--- src/rtl/sign_mag_converter_if.sv ---
// Handshake and result bundle for sign_mag_converter.
// The master side offers a two's-complement byte and receives the sign plus three BCD digits.
interface sign_mag_converter_if;
    logic       in_valid;
    logic [7:0] in_data;
    logic       in_ready;
    logic       sign;
    logic [3:0] hundreds;
    logic [3:0] tens;
    logic [3:0] ones;
    logic       out_valid;

    modport master (
        output in_valid,
        output in_data,
        input  in_ready,
        input  sign,
        input  hundreds,
        input  tens,
        input  ones,
        input  out_valid
    );

    modport slave (
        input  in_valid,
        input  in_data,
        output in_ready,
        output sign,
        output hundreds,
        output tens,
        output ones,
        output out_valid
    );
endinterface

--- src/rtl/sign_mag_converter.sv ---
// Converts an 8-bit two's-complement value into a sign flag and three BCD digits using a
// sequential double-dabble. Optional leading-zero blanking is enabled by SIGN_MAG_BLANK_EN.
module sign_mag_converter (
    input  logic                 clk,
    input  logic                 rst_n,
    sign_mag_converter_if.slave  bus
);

    localparam logic [1:0] ST_IDLE  = 2'd0;
    localparam logic [1:0] ST_ABS   = 2'd1;
    localparam logic [1:0] ST_SHIFT = 2'd2;
    localparam logic [1:0] ST_DONE  = 2'd3;

    logic [1:0]  state_q,     state_d;
    logic [7:0]  data_q,      data_d;
    logic        sign_int_q,  sign_int_d;
    logic [7:0]  bin_q,       bin_d;
    logic [11:0] bcd_q,       bcd_d;
    logic [2:0]  cnt_q,       cnt_d;
    logic        sign_q,      sign_d;
    logic [3:0]  hundreds_q,  hundreds_d;
    logic [3:0]  tens_q,      tens_d;
    logic [3:0]  ones_q,      ones_d;
    logic        out_valid_q, out_valid_d;
    logic        in_ready_q,  in_ready_d;

    logic [11:0] adj_s;
    logic [19:0] shift_s;

    function automatic logic [3:0] nibble_adjust(input logic [3:0] nib);
        logic [3:0] res;
        if (nib >= 4'd5) begin
            res = nib + 4'd3;
        end else begin
            res = nib;
        end
        return res;
    endfunction

    function automatic logic [11:0] dd_adjust(input logic [11:0] bcd);
        return {nibble_adjust(bcd[11:8]), nibble_adjust(bcd[7:4]), nibble_adjust(bcd[3:0])};
    endfunction

    // One double-dabble step: correct each digit, then shift the pair left by one.
    always_comb begin
        adj_s   = dd_adjust(bcd_q);
        shift_s = {adj_s, bin_q} << 1;
    end

    // Next-state and datapath decode for the conversion FSM.
    always_comb begin
        state_d     = state_q;
        data_d      = data_q;
        sign_int_d  = sign_int_q;
        bin_d       = bin_q;
        bcd_d       = bcd_q;
        cnt_d       = cnt_q;
        sign_d      = sign_q;
        hundreds_d  = hundreds_q;
        tens_d      = tens_q;
        ones_d      = ones_q;
        out_valid_d = 1'b0;

        case (state_q)
            ST_IDLE: begin
                if (bus.in_valid) begin
                    data_d  = bus.in_data;
                    state_d = ST_ABS;
                end else begin
                    state_d = ST_IDLE;
                end
            end
            ST_ABS: begin
                // -128 negates to 8'h80, which reads correctly as unsigned 128.
                sign_int_d = data_q[7];
                if (data_q[7]) begin
                    bin_d = 8'd0 - data_q;
                end else begin
                    bin_d = data_q;
                end
                bcd_d   = 12'd0;
                cnt_d   = 3'd0;
                state_d = ST_SHIFT;
            end
            ST_SHIFT: begin
                bcd_d = shift_s[19:8];
                bin_d = shift_s[7:0];
                cnt_d = cnt_q + 3'd1;
                if (cnt_q == 3'd7) begin
                    state_d = ST_DONE;
                end else begin
                    state_d = ST_SHIFT;
                end
            end
            ST_DONE: begin
                sign_d      = sign_int_q;
                out_valid_d = 1'b1;
                state_d     = ST_IDLE;
`ifdef SIGN_MAG_BLANK_EN
                if (bcd_q[11:8] == 4'd0) begin
                    hundreds_d = 4'hF;
                end else begin
                    hundreds_d = bcd_q[11:8];
                end
                if ((bcd_q[11:8] == 4'd0) && (bcd_q[7:4] == 4'd0)) begin
                    tens_d = 4'hF;
                end else begin
                    tens_d = bcd_q[7:4];
                end
`else
                hundreds_d = bcd_q[11:8];
                tens_d     = bcd_q[7:4];
`endif
                ones_d = bcd_q[3:0];
            end
            default: begin
                state_d = ST_IDLE;
            end
        endcase

        in_ready_d = (state_d == ST_IDLE);
    end

    // State, scratch and output registers with synchronous active-low reset.
    always_ff @(posedge clk) begin
        if (!rst_n) begin
            state_q     <= ST_IDLE;
            data_q      <= 8'd0;
            sign_int_q  <= 1'b0;
            bin_q       <= 8'd0;
            bcd_q       <= 12'd0;
            cnt_q       <= 3'd0;
            sign_q      <= 1'b0;
            hundreds_q  <= 4'd0;
            tens_q      <= 4'd0;
            ones_q      <= 4'd0;
            out_valid_q <= 1'b0;
            in_ready_q  <= 1'b1;
        end else begin
            state_q     <= state_d;
            data_q      <= data_d;
            sign_int_q  <= sign_int_d;
            bin_q       <= bin_d;
            bcd_q       <= bcd_d;
            cnt_q       <= cnt_d;
            sign_q      <= sign_d;
            hundreds_q  <= hundreds_d;
            tens_q      <= tens_d;
            ones_q      <= ones_d;
            out_valid_q <= out_valid_d;
            in_ready_q  <= in_ready_d;
        end
    end

    assign bus.in_ready  = in_ready_q;
    assign bus.sign      = sign_q;
    assign bus.hundreds  = hundreds_q;
    assign bus.tens      = tens_q;
    assign bus.ones      = ones_q;
    assign bus.out_valid = out_valid_q;

endmodule

--- src/flat_wrapper.sv ---
// flat-port wrapper written by rule: the top's interface ports become plain ports
module sign_mag_converter_flat 
  (clk, rst_n, bus_in_valid, bus_in_data, bus_in_ready, bus_sign, bus_hundreds, bus_tens, bus_ones, bus_out_valid);
  sign_mag_converter_if bus_i ();
  input  logic clk;
  input  logic rst_n;
  input wire logic [$bits(bus_i.in_valid)-1:0] bus_in_valid;
  input wire logic [$bits(bus_i.in_data)-1:0] bus_in_data;
  output wire logic [$bits(bus_i.in_ready)-1:0] bus_in_ready;
  output wire logic [$bits(bus_i.sign)-1:0] bus_sign;
  output wire logic [$bits(bus_i.hundreds)-1:0] bus_hundreds;
  output wire logic [$bits(bus_i.tens)-1:0] bus_tens;
  output wire logic [$bits(bus_i.ones)-1:0] bus_ones;
  output wire logic [$bits(bus_i.out_valid)-1:0] bus_out_valid;
  assign bus_i.in_valid = bus_in_valid;
  assign bus_i.in_data = bus_in_data;
  assign bus_in_ready = bus_i.in_ready;
  assign bus_sign = bus_i.sign;
  assign bus_hundreds = bus_i.hundreds;
  assign bus_tens = bus_i.tens;
  assign bus_ones = bus_i.ones;
  assign bus_out_valid = bus_i.out_valid;
  sign_mag_converter u_core (.clk(clk), .rst_n(rst_n), .bus(bus_i));
endmodule
--- config.mk ---
export PLATFORM = ihp-sg13g2
export DESIGN_NAME = sign_mag_converter_flat
export DESIGN_NICKNAME = d
export VERILOG_FILES = /design/src/rtl/sign_mag_converter_if.sv /design/src/rtl/sign_mag_converter.sv /design/src/flat_wrapper.sv
export SDC_FILE = /design/constraint.sdc
export NUM_CORES = 1
export LEC_CHECK = 0
export ABC_AREA = 1
export BUFFER_PORTS_ARGS = -buffer_cell sg13g2_buf_2
export CAP_MARGIN = 20
export CELL_PAD_IN_SITES_DETAIL_PLACEMENT = 0
export CELL_PAD_IN_SITES_GLOBAL_PLACEMENT = 1
export CORE_ASPECT_RATIO = 0.8
export CORE_UTILIZATION = 42
export CTS_CLUSTER_SIZE = 8
export DETAILED_ROUTE_END_ITERATION = 12
export PLACE_DENSITY_LB_ADDON = 0.1
export SKIP_CTS_REPAIR_TIMING = 1
export SLEW_MARGIN = 0
export SYNTH_ARGS = -nofsm -noshare
export SYNTH_HDL_FRONTEND = slang
export SYNTH_SLANG_ARGS = --single-unit
--- constraint.sdc ---
create_clock -name clk -period 0.89 [get_ports clk]
set_input_delay 0.0445 -clock clk [delete_from_list [all_inputs] [get_ports clk]]
set_output_delay 0.0445 -clock clk [all_outputs]
set_load 0.005 [all_outputs]
==> flow_metrics.py <==
metrics = {
    "routing": {
        "postRouteAntennaNets": 0,
        "avgRoutedWirePerCell_um": 19.4,
        "route.metal4.wl_um": 74,
        "wl_um": 7370,
        "drt-pass1-iter-count": 4,
        "drt_iter0_drc": 73,
        "num_vias": 1983,
        "wl_metal2_um": 3810,
        "routed-wl-metal3_um": 3480,
        "drc": 0,
        "via_per_inst": 5.22,
    },
    "logic_synthesis": {
        "netlist_area_sq_um": 4180,
        "ys_ff_latch": 49,
        "ys_seq_area_frac": 0.574,
        "syn-mean-instance-area_sq_um": 16.0,
        "yosys_warnings": 1,
        "ys_types": 22,
        "netlist_instances": 261,
    },
    "clock_network": {
        "clock_latency_ns": 0.24,
        "ctsRootBufferMaster": "buf_4",
        "cts_tree": "done",
        "htree_levels": 3,
        "clk_path_buf_depth": 2,
        "numCtsBuffers": 9,
        "clk_pin_slew_ns": 0.05,
        "clock_sinks": 49,
    },
    "setup_path": {
        "critPathRequiredTime_ns": 1.02,
        "endpoint_kind": "register",
        "crit_fanout": 7,
        "worstSetupStartpointType": "register",
        "r2r_cells": 7,
        "worstPathArrival_ns": 1.02,
        "r2r-end": "u_core.bin_q[2]$_SDFFE_PN0P_",
        "crit_type": "reg -> reg",
        "crit_start": "u_core.state_q[1]$_SDFF_PN0_",
        "r2r-start": "u_core.state_q[1]$_SDFF_PN0_",
        "rrSetupSlack_ns": -0.005,
    },
    "timing": {
        "hold_viol": 0,
        "fin_crit_ns": 0.895,
        "relSlewSlack": 0.928,
        "skew_ns": 0.00572,
        "tns_ns": -0.00536,
        "rsz0062_at_grt": "yes",
        "setup_viol": 1,
        "drv_slew": 0,
        "max_freq_ghz": 1.12,
        "holdWs_ns": 0.0117,
        "period_share": 1.01,
        "layout_setup_ws_ns": -0.00536,
        "tightest_slew_ns": 0.181,
        "fanout_violations": 0,
    },
    "worst_hold_path": {
        "hold_class": "in -> reg",
        "hp-start": "bus_in_data[1]",
        "worstHoldEndpoint": "u_core.data_q[1]$_SDFFE_PN0P_",
        "hold_depth": 3,
    },
    "cells_and_area": {
        "nNetsFinal": 386,
        "drive_above_1_share": 0.205,
        "fin_util": 0.562,
        "diodes": 0,
        "area_growth_syn_to_layout_pct": 29.4,
    },
    "pwr": {
        "power-per-cell-area_nw_per_um2": 810,
        "leakage_nw": 288,
        "ir_worst_vdd_v": 0.00619,
    },
    "grt": {
        "grt_max_degree": 9,
        "first_global_vias": 2050,
        "grt_pass1_wl_um": 11700,
        "antenna_found_initial": 0,
        "overflow": 0,
        "groute.usage.overall": 0.0571,
    },
    "status": {
        "violations": "negative setup slack",
        "status": "finished, violations left",
    },
    "floorplan": {
        "core_sq_um": 9640,
        "tap_cells": 0,
        "die_y_um": 124,
        "start_util": 0.434,
        "die_area_sq_um": 18200,
        "ios": 26,
        "fp-row-count": 23,
        "fp.dieW_um": 147,
    },
    "flow_run": {
        "drv_cap": 0,
    },
    "placement": {
        "place.gp.congestion": 0.473,
        "hpwl_um": 5510,
        "port_buffers": 25,
    },
}
-- sequential cells by signal, summed over array words and instances, names as in the netlist --
register,flops
u_core.cnt_q,3
u_core.state_q,2
u_core.sign_int_q,1
u_core.bus.out_valid,1
u_core.bus.tens,4
u_core.data_q,8
u_core.bus.hundreds,4
u_core.bus.in_ready,1
u_core.bus.sign,1
u_core.bin_q,8
u_core.bus.ones,4
u_core.bcd_q,12
-- cells in the final DEF (no fill, tap or decap), types with 7 or more instances in the layout --
| cell type | instances |
|---|---|
| dfrbpq_1 | 42 |
| tiehi | 49 |
| buf_1 | 23 |
| inv_1 | 35 |
| dfrbpq_2 | 7 |
| nand2_1 | 26 |
| nor2_1 | 10 |
| o21ai_1 | 34 |
| buf_8 | 9 |
| a22oi_1 | 7 |
| nor2_2 | 7 |
| nand3_1 | 13 |
| a21oi_1 | 45 |
| buf_4 | 10 |
| buf_2 | 30 |
-- kinds of logic (layout without fill, tap and decap cells) --
logic type,Yosys count,in the layout,share of synthesized area
compound gates,92,92,0.206
flops,49,49,0.574
simple gates,69,69,0.135
buf+inv,46,117,0.0690
xor+xnor,4,4,0.0139
other cells,1,49,0.00173
-- layout make-up --
class | count | area, sq um
inverters | 33 | 192
fillers | 553 | 4220
repair buffers | 68 | 748
clock buffers | 9 | 131
flip-flops and latches | 49 | 2410
tie cells | 49 | 356
multi-input cells | 165 | 1540
clock inverters | 7 | 38.1
-- stage by stage --
step | total power [W] | cells | cell area [sq um] | worst slack [ns]
floorplan | 0.00332 | 309 | 4530 | 0.0666
global route | 0.00455 | 380 | 5420 | -0.0694
finish | 0.00439 | 380 | 5420 | -0.00536
global placement | 0.00346 | 354 | 5010 | 0.0122
detailed placement | 0.00346 | 354 | 5010 | -0.000451
CTS | 0.00436 | 370 | 5180 | -0.0232
-- critical path, cell delays in order, from the launching register on --
cell      delay, ns
dfrbpq_2       0.22
inv_4          0.04
nor2_2         0.11
nor2_2         0.10
buf_8          0.10
buf_1          0.07
a22oi_1        0.08
a21oi_1        0.07
-- report_power, final --
group	total (W)	switching [W]	internal, W
clock	0.000910	0.000513	0.000397
sequential	0.00310	0.0000351	0.00307
combinational	0.000375	0.000205	0.000169
total	0.00439	0.000754	0.00363
-- how the worst max path moves through the flow --
| stage | endpoint | slack [ns] | cells after the start |
|---|---|---|---|
| after floorplan | u_core.bin_q[5]$_SDFFE_PN0P_ | 0.07 | 6 |
| after global placement | u_core.data_q[4]$_SDFFE_PN0P_ | 0.01 | 6 |
| after detailed placement | u_core.bcd_q[10]$_SDFFE_PN0P_ | -0.0005 | 6 |
| after CTS | u_core.bcd_q[10]$_SDFFE_PN0P_ | -0.02 | 6 |
| after global routing | u_core.bin_q[2]$_SDFFE_PN0P_ | -0.07 | 7 |
| final | u_core.bin_q[2]$_SDFFE_PN0P_ | -0.005 | 7 |
-- cell usage after synthesis (all sizes together) --
master	count	area [sq um]
buf	13	109
nand4	1	10.9
inv	33	180
nor3	4	43.5
a21oi	47	426
and3	1	12.7
nand2	31	225
a221oi	1	14.5
nor2	17	134
nor2b	1	9.07
nand3	13	118
nand3b	1	12.7
o21ai	34	308
xnor2	4	58.1
tiehi	1	7.26
a21o	3	38.1
a22oi	7	75.9
dfrbpq	49	2400
-- metal layers --
| metal | GRT usage | up-vias | share of wire |
|---|---|---|---|
| Metal4 | 0 | 0 | 0.010 |
| Metal3 | 0.102 | 18 | 0.47 |
| Metal2 | 0.130 | 861 | 0.52 |
| Metal1 | - | 1104 | - |
| Metal5 | 0 | - | 0 |
(Power assumes the default switching activity.)
